--- src/rtl/cpu_pkg.sv ---
// Shared CPU definitions: register-file geometry, register index type and
// the writeback round-robin pointer encoding.
package cpu_pkg;

    localparam int DATA_W = 16;
    localparam int NREG   = 8;
    localparam int AW     = 3;

    typedef logic [AW-1:0] reg_idx_t;

    // Which requester currently holds priority when both are valid.
    typedef enum logic {
        PTR_ALU = 1'b0,
        PTR_MEM = 1'b1
    } rr_ptr_t;

    // Bit positions of the requesters in valid/grant vectors.
    localparam int SRC_ALU = 0;
    localparam int SRC_MEM = 1;

endpackage

--- src/rtl/wb_rr_arb.sv ---
// Two-way round-robin arbiter for the register-file write port.
// Purely combinational: the caller owns the pointer register and feeds
// ptr_next back into it every cycle.
module wb_rr_arb
    import cpu_pkg::*;
(
    input  logic    [1:0] valid,
    input  rr_ptr_t       ptr,
    input  logic          hold,
    output logic    [1:0] grant,
    output rr_ptr_t       ptr_next
);

    // Grant selection and pointer advance; pointer moves only on a grant.
    always_comb begin
        // NOTE: every output gets a default first so no path leaves it unassigned (no latch).
        grant    = 2'b00;
        ptr_next = ptr;
        if (!hold) begin
            if (valid[SRC_ALU] && (!valid[SRC_MEM] || ptr == PTR_ALU)) begin
                grant[SRC_ALU] = 1'b1;
            end else if (valid[SRC_MEM]) begin
                grant[SRC_MEM] = 1'b1;
            end
        end
        // Priority passes to the side that was not served.
        if (grant[SRC_ALU]) begin
            ptr_next = PTR_MEM;
        end else if (grant[SRC_MEM]) begin
            ptr_next = PTR_ALU;
        end
    end

endmodule

--- src/rtl/regfile_wb_arbiter.sv ---
// Owner of the single register-file write port. Arbitrates ALU and load
// writebacks, registers the winning write for the register file, tracks
// pending destinations in a busy scoreboard and flags stray writebacks.
module regfile_wb_arbiter #(
    parameter int DATA_W = 16,
    parameter int NREG   = 8,
    parameter int AW     = 3
) (
    input  logic              clk,
    input  logic              rst_n,
    input  logic              alu_valid,
    input  logic [AW-1:0]     alu_reg,
    input  logic [DATA_W-1:0] alu_data,
    output logic              alu_ready,
    input  logic              mem_valid,
    input  logic [AW-1:0]     mem_reg,
    input  logic [DATA_W-1:0] mem_data,
    output logic              mem_ready,
    input  logic              issue_en,
    input  logic [AW-1:0]     issue_reg,
    input  logic              wb_hold,
    output logic              rf_write_en,
    output logic [AW-1:0]     rf_wreg,
    output logic [DATA_W-1:0] rf_writedata,
    output logic [NREG-1:0]   busy,
    output logic              wb_err
);

    import cpu_pkg::*;

    rr_ptr_t           ptr_q;
    rr_ptr_t           ptr_next;
    logic [1:0]        grant;
    logic              any_grant;
    logic [AW-1:0]     grant_reg;
    logic [DATA_W-1:0] grant_data;
    logic [NREG-1:0]   busy_next;
    logic              clear_same_reg;
    logic              err_hit;

    wb_rr_arb u_arb (
        .valid    ({mem_valid, alu_valid}),
        .ptr      (ptr_q),
        .hold     (wb_hold),
        .grant    (grant),
        .ptr_next (ptr_next)
    );

    assign alu_ready = grant[SRC_ALU];
    assign mem_ready = grant[SRC_MEM];
    assign any_grant = |grant;

    // Select destination and data of the granted requester.
    always_comb begin
        grant_reg  = alu_reg;
        grant_data = alu_data;
        if (grant[SRC_MEM]) begin
            grant_reg  = mem_reg;
            grant_data = mem_data;
        end
    end

    // Round-robin pointer register; starts with ALU priority.
    always_ff @(posedge clk or negedge rst_n) begin
        if (!rst_n) begin
            // NOTE: sequential state uses non-blocking assignments so all flops update together at the edge.
            ptr_q <= PTR_ALU;
        end else begin
            ptr_q <= ptr_next;
        end
    end

    // Write stage: a grant becomes a one-cycle write strobe; address/data hold when idle.
    always_ff @(posedge clk or negedge rst_n) begin
        if (!rst_n) begin
            rf_write_en  <= 1'b0;
            rf_wreg      <= '0;
            rf_writedata <= '0;
        end else begin
            rf_write_en <= any_grant;
            if (any_grant) begin
                rf_wreg      <= grant_reg;
                rf_writedata <= grant_data;
            end
        end
    end

    // Scoreboard update: commit clears, issue sets, and the set is applied last so it wins.
    always_comb begin
        busy_next = busy;
        if (rf_write_en) begin
            busy_next[rf_wreg] = 1'b0;
        end
        if (issue_en) begin
            busy_next[issue_reg] = 1'b1;
        end
    end

    // Scoreboard register.
    always_ff @(posedge clk or negedge rst_n) begin
        if (!rst_n) begin
            // NOTE: the scoreboard is a small flop vector, so it is reset as a whole; a RAM would not be.
            busy <= '0;
        end else begin
            busy <= busy_next;
        end
    end

    // A writeback is stray when its register is neither pending nor being committed this edge.
    assign clear_same_reg = rf_write_en && (rf_wreg == grant_reg);
    assign err_hit        = any_grant && !busy[grant_reg] && !clear_same_reg;

    // Sticky error flag; only reset clears it.
    always_ff @(posedge clk or negedge rst_n) begin
        if (!rst_n) begin
            wb_err <= 1'b0;
        end else if (err_hit) begin
            wb_err <= 1'b1;
        end
    end

endmodule

--- config.mk ---
export PLATFORM = ihp-sg13g2
export DESIGN_NAME = regfile_wb_arbiter
export DESIGN_NICKNAME = d
export VERILOG_FILES = /design/src/rtl/cpu_pkg.sv /design/src/rtl/wb_rr_arb.sv /design/src/rtl/regfile_wb_arbiter.sv
export SDC_FILE = /design/constraint.sdc
export NUM_CORES = 1
export LEC_CHECK = 0
export BUFFER_PORTS_ARGS = -buffer_cell sg13g2_buf_2
export CELL_PAD_IN_SITES_DETAIL_PLACEMENT = 1
export CELL_PAD_IN_SITES_GLOBAL_PLACEMENT = 1
export CORE_UTILIZATION = 36
export CTS_CLUSTER_DIAMETER = 200
export DETAILED_ROUTE_END_ITERATION = 8
export HOLD_SLACK_MARGIN = 0.1
export PLACE_DENSITY = 0.82
export SLEW_MARGIN = 40
export SYNTH_ARGS = -nofsm -noshare
export SYNTH_HDL_FRONTEND = slang
export SYNTH_SLANG_ARGS = --single-unit
--- constraint.sdc ---
create_clock -name clk -period 1.31 [get_ports clk]
set_input_delay 0.131 -clock clk [delete_from_list [all_inputs] [get_ports clk]]
set_output_delay 0.131 -clock clk [all_outputs]
set_load 0.05 [all_outputs]
---- Yosys cells after proc, flatten, opt, wreduce, memory -nomap -nowiden ----
Cells that the tools add are included.
storage, ports and cells
  register bits after elaboration ......... 30
  bits of input ports ..................... 47
  output and inout bits ................... 31
operators by class
  magnitude comparators ................... 5
  eq/ne operators ......................... 1
  muxes and demuxes ....................... 16
  bitwise logic cells ..................... 4
  reduce and logical (&&, ||, !) cells .... 12
operators by type and width
  kind                                                                count
  2-to-1 mux 16 bit                                                   1
  2-to-1 mux 8 bit                                                    2
  < comparator 3 x 4 -> 1 bit (second input constant)                 3
  bitwise AND 8 bit                                                   1
  2-to-1 mux 1 bit                                                    8
  inverter 8 bit                                                      1
  bitwise OR 8 bit                                                    1
  demux 1 bit (select 3 bit)                                          2
  greater-or-equal comparator 3 x 1 -> 1 bit (second input constant)  2
  logical AND 1 bit                                                   6
  binary-select mux 1 bit (select 3 bit)                              1
  equality test 3 bit                                                 1
  zero test 1 bit                                                     3
  2-to-1 mux 3 bit                                                    1
  2-to-1 mux 2 bit                                                    1
  nonzero test 2 bit                                                  1
  OR reduction 2 bit                                                  1
  logical OR 1 bit                                                    1
  inverter 1 bit                                                      1

---- Longest topological paths before layout ----
Gate-level depths: netlist (run 1).
  depth in word-level cells ............... 11
  gate-level depth with buffers ........... 6

---- Hierarchy ----
From an unflattened synthesis (run 1), not the netlist that was laid out.
unflattened totals
  cells, all modules ...................... 158
  area total of the unflattened synthesis .. 2,728.9 um^2
modules (own cells, without submodules)
  module              instances  cells an instance  area each (um^2)
  regfile_wb_arbiter  1          151                2,658.1
  wb_rr_arb           1          7                  70.8

---- Worst setup path after synthesis (run 1) ----
OpenSTA, ideal clock, no wires.
  path kind ............................... register -> register
  start point ............................. register ptr_q
  end point ............................... register rf_writedata[7]
  arrival ................................. 0.885 ns
  setup slack ............................. 0.295 ns
  stages on the path, launching flop included .. 7
  cells stage by stage .................... dfrbpq_1 inv_1 a21oi_2 buf_2 buf_2 a22oi_1 o21ai_1
on the way
  longest elaborated chain between the ends .. 6
  elaborated cells between the ends (all ways) .. 8
  classes of those cells .................. mux: 4; bitwise: 1; reduce/logical: 3
RTL lines
  what                                                            line                                                RTL
  from (decl)                                                     regfile_wb_arbiter.sv:31                            rr_ptr_t ptr_q;
  from (signal assigned)                                          regfile_wb_arbiter.sv:69                            ptr_q <= ptr_next;
  inverter 1 bit (*)                                              wb_rr_arb.sv:20                                     if (valid[SRC_ALU] && (!valid[SRC_MEM] || ptr == PTR_ALU)) begin
  logical OR 1 bit (*)                                            wb_rr_arb.sv:20
  logical AND 1 bit (*)                                           wb_rr_arb.sv:20
  2-to-1 mux 1 bit (*)                                            wb_rr_arb.sv:20
  2-to-1 mux 2 bit (*)                                            wb_rr_arb.sv:19                                     if (!hold) begin
  via mem_ready                                                   regfile_wb_arbiter.sv:18                            output logic mem_ready,
  2-to-1 mux 16 bit / OR reduction 2 bit (equally long branches)  regfile_wb_arbiter.sv:57, regfile_wb_arbiter.sv:51
  to (signal assigned)                                            regfile_wb_arbiter.sv:83                            rf_writedata <= grant_data;
  to (decl)                                                       regfile_wb_arbiter.sv:24                            output logic [DATA_W-1:0] rf_writedata,
The timed path passes the listed nets; every way through them passes the cells marked *.
A chain may end at the register's enable or synchronous reset.

---- Worst setup path after layout (run 1) ----
  start point ............................. register ptr_q
  end point ............................... output port mem_ready
on the way
  longest elaborated chain between the ends .. 5
RTL lines
  what               line
  inverter 1 bit     wb_rr_arb.sv:20
  logical OR 1 bit   wb_rr_arb.sv:20
  logical AND 1 bit  wb_rr_arb.sv:20
  2-to-1 mux 1 bit   wb_rr_arb.sv:20
  2-to-1 mux 2 bit   wb_rr_arb.sv:19
  to (decl)          regfile_wb_arbiter.sv:18
Every way passes these cells.

==> results.txt, run 1 <==
- Static timing analysis puts the maximum clock frequency at 871 MHz.
- Among all flip-flop cells after synthesis, the most frequent one is sg13g2_dfrbpq_1.
* Die W: 123 um
* Hold Fails Final Rpt: 0
* Via count: 1,471
- Clock latency on the worst-skew pair, taken at its later pin, is 0.21 ns.
* Average vias per placed instance: 5.57
* Relative slew slack: 0.912
- For this run, the number of Yosys warnings is 1.
- Setup repair after global routing left no endpoint under its margin.
- The floorplan step defined a core boundary enclosing 7220 um^2.
- In the synthesized netlist, the cells that appear most often are sg13g2_o21ai_1 (42), sg13g2_dfrbpq_1 (30), sg13g2_inv_1 (24).
* Crit Path Category: register to primary output
- Measured along the y axis, the die boundary spans 123 um.
- Remaining number of nets flagged by the antenna check after routing: 0
- Clock group share of total power: 0.166
- Power density over cell area: 749 nW/um^2
* CTS root buffer: sg13g2_buf_4
- Part of the total power dissipated in sequential elements: 0.558
* Detailed-route wire length: 6920 um
- Across the VDD grid, the largest voltage drop is 7.93 mV.
- Top-area cell type share of the netlist area: 0.532
- CTS tree: built
- Max-slew violation total from the final report: 0
- Cell with the most instances after synthesis: sg13g2_o21ai_1
- Number of antenna repair diodes: 0
* Global-route wire length before repair: 10,600 um
- Total negative slack for setup checks: 0 ns
- Max-cap violations in this run came to 0.
- Hold path cells: 3
* Clock buffers created by TritonCTS: 9
* Outcome: finished clean
- At the worst endpoint, the arrival time is 1.02 ns.
* Final std cells w/o fill: 264
- For this run, the register share of the synthesized area comes to 0.532.
- Slew of the pin with the lowest slew margin: 0.221 ns
- The max-fanout violation count is 0.
- The pre-antenna-repair detailed-routing pass consisted of 4 iterations.
- For this design the top-level I/O count stands at 78.
- Setup violations remaining at the end of the flow were counted as 0.
- Data on the critical path is required at its endpoint by 1.18 ns.
- The via count of the first global-routing pass came to 1,604.
- Of the total power, the share spent switching nets is 0.291.
- Number of nets produced by synthesis: 214
* Nature of the critical path startpoint: register
- Launch point of the critical path: ptr_q
* Critical path destination: mem_ready
- Worst Setup End Kind: primary output
- sg13g2_dfrbpq_1 takes more of the synthesized area than any other cell.
- The endpoint identified for the worst register-to-register timing path is wb_err.
- Total leakage power: 214 nW
- The worst path in the final design needs a cycle of 1.15 ns, including I/O delays and setup.
- The worst hold path belongs to the class input port to register.
* Total overflow reported by the global router: 0
- At the end of routability-driven placement, the weighted congestion stood at 0.515.
- Number of design-rule violations left by the first detailed-router iteration: 42
- Across the routed clock network, the largest skew measured is 0.00387 ns.
- Path depth of the worst reg2reg path: 6
- Of the total power, combinational logic draws 0.277.
- Each instance of the synthesized netlist takes up on average 16.5 um^2.
- Core Rows: 22
- The internal portion of the total power is 0.00195 W.
* Number of clock sinks: 30
* Maximum number of pins on one net before global-route repair: 9
- Post-synthesis sequential element count: 30
- Synthesized netlist cell count: 167
* Number of antenna violations at the first check in global routing: 0
- Worst reg-to-reg setup slack: 0.21 ns
- For this run, the post-layout net count is 311.
* Drt drc: 0
* Initial cell density of the core: 0.382
- Synthesis instantiated 23 different standard cells from the library.
- Along the worst path, the maximum fanout reaches 8.
* Minimum hold slack: 0.117 ns
* Post-route fraction of the period consumed by the critical path: 0.877
* Fraction of layout instances using a drive strength above 1: 0.348
- In the global route stage, overall resource usage came out at 0.0632.
- The H-tree was split into 3 levels.
- Deepest clock path buffer count: 2
- DP Cell Count: 252
- Summing every instance area after synthesis gives 2760 um^2.
- The design received a total of 0 well taps at floorplan.
* Clock transition time at the flip-flop clock pins of the worst setup and hold paths: 0.04 ns
* Layout area overhead: 33.1%
- Yosys attributes the largest share of cell area to sg13g2_dfrbpq_1 (53%), sg13g2_o21ai_1 (14%), sg13g2_a22oi_1 (7.1%).
- Input and output buffers added on the ports amount to 77.
- Origin of the critical flop-to-flop path: ptr_q
- Summed over all nets, the switching power comes to 0.000801 W.
- The die covers 15,000 um^2.
* Avg WL per Cell: 26.2 um
- Post-DP HPWL: 5770 um
==> flip-flops by register name, indices dropped and copies added (netlist names) <==
signal        count
rf_wreg           3
wb_err            1
rf_writedata     16
rf_write_en       1
ptr_q             1
busy              8
==> cells by family after synthesis <==
kind of cell    after synthesis  synth area share
simple gates                 35             0.110
compound gates               66             0.234
mux                           7            0.0611
buf+inv                      29            0.0618
flops                        30             0.532
==> layout make-up <==
| type | instances | area (um^2) |
|---|---|---|
| Clock inverter | 2 | 10.9 |
| Fill cell | 527 | 3550 |
| Sequential cell | 30 | 1470 |
| Timing Repair Buffer | 91 | 813 |
| Clock buffer | 9 | 131 |
| Inverter | 24 | 131 |
| Multi-Input combinational cell | 108 | 1120 |
==> stage by stage <==
stage          power [W]  setup WS (ns)  area (um^2)  utilization
3_3_place_gp     0.00230          0.209         3520        0.487
2_1_floorplan    0.00203          0.295         2760            -
6_report         0.00275          0.161         3680        0.509
3_5_place_dp     0.00232          0.180         3520        0.487
5_1_grt          0.00288         0.0582         3680        0.509
4_1_cts          0.00278         0.0744         3660        0.506
==> cells in the final DEF, fill, tap and decap left out, drive strengths merged, types with 2 or more instances in the layout <==
cell type	instances
a21oi	5
a22oi	18
and2	3
buf	99
dfrbpq	30
inv	26
mux2	5
mux4	2
nand2	11
nand2b	9
nor2	4
nor2b	2
o21ai	42
or2	2
==> what timing repair did <==
item                                    4_1_cts  5_1_grt
resized for setup                             0        1
endpoints found under the setup margin        0        1
setup buffers                                 0        0
hold buffers                                  0        1
hold endpoints to repair                      0        1
==> power groups by stage <==
stage | Sequential (W) | Clock [W] | Combinational [W]
floorplan | 0.00181 | 0 | 0.000215
global placement | 0.00155 | 0 | 0.000756
detailed placement | 0.00155 | 0 | 0.000767
CTS | 0.00154 | 0.000474 | 0.000770
global route | 0.00155 | 0.000514 | 0.000816
finish | 0.00154 | 0.000456 | 0.000762
==> per-layer routing <==
| metal | part of all wire | wire, um | up-vias | GRT usage |
|---|---|---|---|---|
| Metal5 | 0 | 0 | - | 0 |
| Metal4 | 0.0064 | 44 | 0 | 0 |
| Metal3 | 0.42 | 2900 | 8 | 0.0943 |
| Metal2 | 0.57 | 3980 | 659 | 0.168 |
| Metal1 | - | - | 804 | - |
==> how the worst min path moves through the flow <==
stage	start	to	slack (ns)
floorplan	rst_n	busy[0]	0.23
global placement	wb_err	wb_err	0.28
detailed placement	wb_err	wb_err	0.28
CTS	alu_data[13]	rf_writedata[13]	0.11
global route	alu_data[11]	rf_writedata[11]	0.10
finish	alu_data[12]	rf_writedata[12]	0.12
==> worst max-delay path, cell delays in order (launching register included) <==
cell	delay, ns
sg13g2_dfrbpq_1	0.22
sg13g2_inv_1	0.06
sg13g2_a21oi_2	0.18
sg13g2_buf_2	0.19
sg13g2_buf_2	0.17
(Power assumes the default switching activity.)
==> run 2, diff against run 1 <==
- ABC_AREA: default -> 1
- PLACE_DENSITY: 0.82 -> 0.83
- TNS_END_PERCENT: default -> 1
==> results.txt, run 2 <==
- TritonCTS built the clock tree.
- Clock skew on the completed layout was measured at 0.00418 ns.
* Max-cap violations: 0
* TritonRoute pass-1 iters: 4
- Later-pin clock latency in the skew report: 0.22 ns
- Avg WL per Cell: 26.0 um
* Via count: 1,558
- Of the synthesized area, sequential elements account for 0.534.
- Core Rows: 22
- Total non-filler cell area in the finished layout: 3840 um^2
- The clock passes through at most 2 buffers.
* Layout area overhead: 39.3%
- Number of nets produced by synthesis: 230
- Leading post-synthesis cells by instance count: sg13g2_nand2_1 (34), sg13g2_dfrbpq_1 (30), sg13g2_nand3_1 (29)
* CP Max Fanout: 7
- The largest registers in the layout are rf_writedata (16), busy (8), rf_wreg (3).
* Origin of the critical flop-to-flop path: ptr_q
- In this run the standard cell core region covers 7220 um^2.
- The clock tree synthesis step divided the H-tree into 3 levels.
* Hold path cells: 3
* Die ar.: 15,000 um^2
* Number of design-rule violations left by the first detailed-router iteration: 55
- Of the post-synthesis cell area, the dominant cell type holds 0.534.
- CP max stage delay: 0.19 ns
- DP Cell Count: 270
* Total power consumption of the routed design: 0.00288 W
- Summing all flip-flop and latch instances after layout gives 1470 um^2.
* Synthesized netlist cell count: 183
- 0 antenna diodes ended up in the layout.
- Tap Cells: 0
* Placer congestion estimate: 0.529
- Setup Slack @ Placement: 0.144 ns
- Dividing total power by cell area gives a power density of 750 nW/um^2.
- Final std cells w/o fill: 292
- Global routing usage summed across all routing layers: 0.0689
- The worst setup path is captured at a primary output.
* Placement-stage cell area: 3520 um^2
- The max-slew violation count came to 0.
* Die W: 122 um
- Ys flop type: sg13g2_dfrbpq_1
- Cell with the most instances after synthesis: sg13g2_nand2_1
- Subtracting the final worst setup slack from the clock period gives 1.22 ns.
- On the critical path, the stage with the largest delay is an instance of sg13g2_buf_1.
- GR Metal2 Demand/Resource: 0.180
- Total negative slack for setup checks: 0 ns
* Outcome: finished clean
* Maximum frequency from static timing analysis: 819 MHz
* Max rail drop VDD: 9.67 mV
* Remaining number of nets flagged by the antenna check after routing: 0
- Initial cell density of the core: 0.381
- STA puts the critical path data arrival time at 1.09 ns.
- Slew of the pin with the lowest slew margin: 0.207 ns
* Setup ws final: 0.0887 ns
- After synthesis the cells add up to 2750 um^2.
- CTS saw 30 sinks.
- Path depth of the worst reg2reg path: 11
* Number of flip-flops in the largest register: 16
- RSZ-0062 raised after global routing: false
- Fraction of layout instances using a drive strength above 1: 0.336
- The worst hold path begins at alu_data[2].
* Leading cell types in the layout, fill and taps excluded: sg13g2_buf_2 (78), sg13g2_nand2_1 (34), sg13g2_dfrbpq_1 (30), sg13g2_nand3_1 (29), sg13g2_o21ai_1 (27)
- Worst endpoint required time: 1.18 ns
- Distinct cell type count after synthesis: 19
- The worst hold path terminates at rf_writedata[2].
- Vias in the first global route: 1,701
- The max-fanout violation count is 0.
- Summed over all instances, the cell type with the most area after synthesis is sg13g2_dfrbpq_1.
- Chip Height: 122 um
* Most common cell after layout, fill and taps aside: sg13g2_buf_2
- The worst setup path is of the register to primary output kind.
- Setup repair bufs after CTS: 0
- Ranked by total cell area, the synthesized netlist is headed by sg13g2_dfrbpq_1 (53%), sg13g2_nand3_1 (9.6%), sg13g2_nand2_1 (9.0%).
- The first global-routing pass estimated 11,300 um of wire.
- The worst pin sits at a relative slew slack of 0.918.
- Global-route track usage on Metal3: 0.104
* Worst hold path type: input port to register
- Count of buffers inserted at the top-level ports: 77
* Average cell area after synthesis: 15.1 um^2
- Clock transition time at the flip-flop clock pins of the worst setup and hold paths: 0.04 ns
- The multi-input combinational cells in the finished layout cover a total of 1100 um^2.
* Post-DP HPWL: 6030 um
- Fill cell instance count of the final layout: 526
- Number of antenna violations at the first check in global routing: 0
* Detailed-route wire length: 7600 um
* Global-route layer with the greatest usage: Metal2
* Total leakage power: 206 nW
- Reg-to-reg critical path endpoint: wb_err
- At the end of the flow, the number of nets in the layout was 339.
- Entering global routing, the biggest net connects 9 pins.
* Nature of the critical path startpoint: register
- Dividing the detail-routed via count by the number of cells gives 5.34.
- Total overflow reported by the global router: 0
* Metal4 track demand over resource in global routing: 0.00154
- Post-route fraction of the period consumed by the critical path: 0.932
* CTS root buffer: sg13g2_buf_4
- In the routed design, unresolved DRC markers number 0.
- Clock buffers created by TritonCTS: 9
- Warnings from Yosys: 1
- Worst reg-to-reg setup slack: 0.20 ns
* Top-level I/O count: 78
* Cell-by-cell trace of the critical path: nand2_1, nand2_2, nor2_2, buf_1, buf_2
- Register ranked first by flip-flop count: rf_writedata
- Final Setup Violations: 0
- The final hold violation count is 0.
- Post-synthesis sequential element count: 30
[run 2: where the power goes]
group	internal, W	switching, W
clock network	0.000255	0.000219
logic	0.000269	0.000569
registers	0.00147	0.0000914
[run 2: cells by family after synthesis]
kind of cell              Yosys count  share of synthesized area
xor gates and xnor gates            1                    0.00527
DFF                                30                      0.534
AOI/OAI and AO/OA                  41                      0.142
buffers and inverters              29                     0.0665
and+or+nand+nor                    82                      0.252
[run 2: repair_timing]
action / in CTS / in global routing
endpoints found under the hold margin: 7 / 4
resized for setup: 0 / 0
hold buffers: 5 / 6
setup endpoints to repair: 0 / 0
[run 2: critical path, delay by kind of cell (launching register included)]
family                 cells  cell delay (ns)
and+or+nand+nor            3             0.30
DFF                        1             0.18
buffers and inverters      2             0.38
[run 2: cell type report]
cell class                      instances  share of cell area
Multi-Input combinational cell        124               0.287
Sequential cell                        30               0.383
Inverter                               25              0.0374
Clock buffer                            9              0.0340
Clock inverter                          2             0.00284
Timing Repair Buffer                  102               0.256
[run 2: through the flow]
step / utilization / hold slack [ns]
final: 0.531 / 0.112
after global routing: 0.531 / 0.101
after CTS: 0.518 / 0.103
after detailed placement: 0.487 / 0.289
after global placement: 0.487 / 0.280
after floorplan: - / 0.212
[run 2: worst max path at each step]
stage	endpoint	start	depth (start not counted)
3_5_place_dp	wb_err	mem_valid	11
6_report	alu_ready	ptr_q	5
5_1_grt	alu_ready	ptr_q	5
4_1_cts	alu_ready	ptr_q	5
3_3_place_gp	wb_err	mem_valid	11
2_1_floorplan	rf_writedata[14]	ptr_q	6
[run 2: per-layer routing]
layer	routed length, um	up-vias
Metal1	-	851
Metal2	4300	686
Metal3	3160	21
Metal4	132	0
Metal5	0	-
==> run 3, diff against run 2 <==
- CORE_UTILIZATION: 36 -> 32
- PLACE_DENSITY: 0.83 -> 0.78
- clock period: 1.31 -> 1.1 ns (I/O delays scaled with it)
==> results.txt, run 3 (synthesis gave the netlist of run 2 again) <==
- Port buffering added 77 buffers.
* Number of clock sinks: 30
* Outcome: finished clean
* Metal4 WL: 169 um
* Max-cap violations: 0
* Core footprint: 8360 um^2
* Deepest clock path buffer count: 2
* Min cycle time layout: 1.10 ns
- CTS root buffer: sg13g2_buf_4
* Number of antenna violations at the first check in global routing: 0
- Tap insertion was completed with 0 tapcells.
- Summed over all layers, the global routing overflow is 0.
- Average vias per placed instance: 5.38
* RSZ-0062 raised after global routing: true
- TritonCTS built the clock tree.
- Metal2 layer wirelength in the final routing: 4930 um
- Die ar.: 16,300 um^2
* Signal arrival time at the worst endpoint: 1.20 ns
* Worst clock skew on the final layout: 0.00292 ns
- For the final routed database, the setup TNS stands at 0 ns.
- For this run, the detailed router's first-pass iteration total came to 4.
* Avg WL per Cell: 26.5 um
- The max-slew violation count is 0.
- Leading cell types in the layout, fill and taps excluded: sg13g2_buf_2 (75), sg13g2_nand2_1 (31), sg13g2_nand3_1 (29), sg13g2_dfrbpq_1 (29), sg13g2_dlygate4sd3_1 (28)
- IR analysis of the VDD net gives a maximum drop of 10.2 mV.
* Most common cell after layout, fill and taps aside: sg13g2_buf_2
- The floorplan step set the die width to 128 um.
- Core Rows: 24
* Fraction of layout instances using a drive strength above 1: 0.332
- Global-route track usage on Metal3: 0.0941
- Metal4 track demand over resource in global routing: 0
- In the global route stage, overall resource usage came out at 0.0709.
- Setup Slack @ Placement: -0.0290 ns
- Setup violations remaining at the end of the flow were counted as 0.
- From synthesis to final layout, the design area changed by 53.8%.
- Placer congestion estimate: 0.512
* Hold Fails Final Rpt: 0
- For this configuration, the core starts out at a cell density of 0.329.
* Number of design-rule violations left by the first detailed-router iteration: 144
- Power density over cell area: 829 nW/um^2
- Maximum frequency from static timing analysis: 912 MHz
- Number of nets in the layout: 363
- Post-DP HPWL: 6170 um
- Top-level I/O count: 78
* Metal3 routed wirelength: 3270 um
- Global-route layer with the greatest usage: Metal2
- Crit Path Category: register to register
- The via count of the first global-routing pass was 1,765.
- Clock-pin slew was measured on the worst setup and hold paths at 0.04 ns.
- Headroom to the max-slew limit came out at 0.907.
- In this run, CTS created clock tree buffers numbering 9.
- Number of flip-flops in the largest register: 16
- Worst endpoint required time: 1.21 ns
- Register ranked first by flip-flop count: rf_writedata
- GR Metal2 Demand/Resource: 0.203
- Worst Setup End Kind: register
- Chip Height: 128 um
* Maximum number of pins on one net before global-route repair: 9
- Later-pin clock latency in the skew report: 0.22 ns
* Setup ws final: 0.00352 ns
* Remaining number of nets flagged by the antenna check after routing: 0
- In the final layout, the registers with the most flip-flops are rf_writedata (16), busy (8), rf_wreg (3).
- Global-route wire length before repair: 12,300 um
- Drt drc: 0
- Worst hold path type: input port to register
- The final route contains 1,701 vias.
* CP Max Fanout: 7
* H-tree levels: 3
- Dividing the final minimum period by the clock period gives 0.997.
- In this run the static leakage power is 256 nW.
* Nature of the critical path startpoint: register
- Number of antenna repair diodes: 0
- The final layout contains routed wiring with a total length of 8370 um.
- Slew of the pin with the lowest slew margin: 0.233 ns
- The max-fanout violation count is 0.
-- run 3: cell types whose count changed in the layout (fill, tap and decap cells not counted), sizes merged --
| cell | before | now |
|---|---|---|
| buf | 100 | 107 |
| dlygate4sd3 | 11 | 28 |
-- run 3: power by group --
group | internal [W] | total, W | switching (W)
clock network | 0.000304 | 0.000554 | 0.000251
registers | 0.00176 | 0.00187 | 0.000111
logic | 0.000385 | 0.00109 | 0.000704
total | 0.00245 | 0.00351 | 0.00107
-- run 3: critical path, cell delays in order, from the launching register on --
cell             delay (ns)
sg13g2_dfrbpq_2        0.19
sg13g2_nand2_2         0.05
sg13g2_nand2_2         0.07
sg13g2_nand2_2         0.13
sg13g2_o21ai_1         0.16
sg13g2_nand2_1         0.08
sg13g2_nand2_1         0.06
sg13g2_nand2_1         0.06
sg13g2_nor2_1          0.07
sg13g2_nor2_1          0.04
sg13g2_nand2_1         0.04
sg13g2_nand2_1         0.04
-- run 3: path summary, 6_finish.rpt --
| check | start | end | slack [ns] | cells past startpoint |
|---|---|---|---|---|
| worst max-delay path | ptr_q | wb_err | 0.004 | 11 |
| min in group asynchronous | rst_n | rf_write_en | 0.14 | 1 |
| max in group asynchronous | rst_n | rf_writedata[9] | 0.66 | 2 |
| worst min-delay path | alu_data[4] | rf_writedata[4] | 0.11 | 3 |
| worst min register to register | wb_err | wb_err | 0.28 | 2 |
| worst max register to register | ptr_q | wb_err | 0.004 | 11 |
-- run 3: per-layer routing --
metal,up-vias,part of all wire
Metal2,775,0.59
Metal5,-,0
Metal3,26,0.39
Metal4,0,0.020
Metal1,900,-
-- run 3: cell type report --
cell class / count / area [um^2]
clock inverter: 2 / 10.9
clock buffer: 9 / 131
sequential: 30 / 1470
timing repair buffer: 126 / 1360
inverter: 25 / 147
fill: 604 / 4120
multi-input combinational: 124 / 1120
-- run 3: metrics by stage --
step,hold slack [ns],total power (W),instances,cell area (um^2),util
6_report,0.111,0.00351,316,4240,0.507
5_1_grt,0.104,0.00368,316,4240,0.507
4_1_cts,0.101,0.00351,309,4120,0.493
2_1_floorplan,0.191,0.00249,183,2750,-
3_5_place_dp,0.277,0.00287,273,3540,0.424
3_3_place_gp,0.286,0.00285,273,3540,0.424
-- run 3: repair_timing --
item                                    4_1_cts  5_1_grt
hold endpoints to repair                     18        3
gates resized for setup                       5        8
endpoints found under the setup margin        2       16
pin swaps                                     0        6
hold buffers                                 25        3
setup buffers                                 0        4
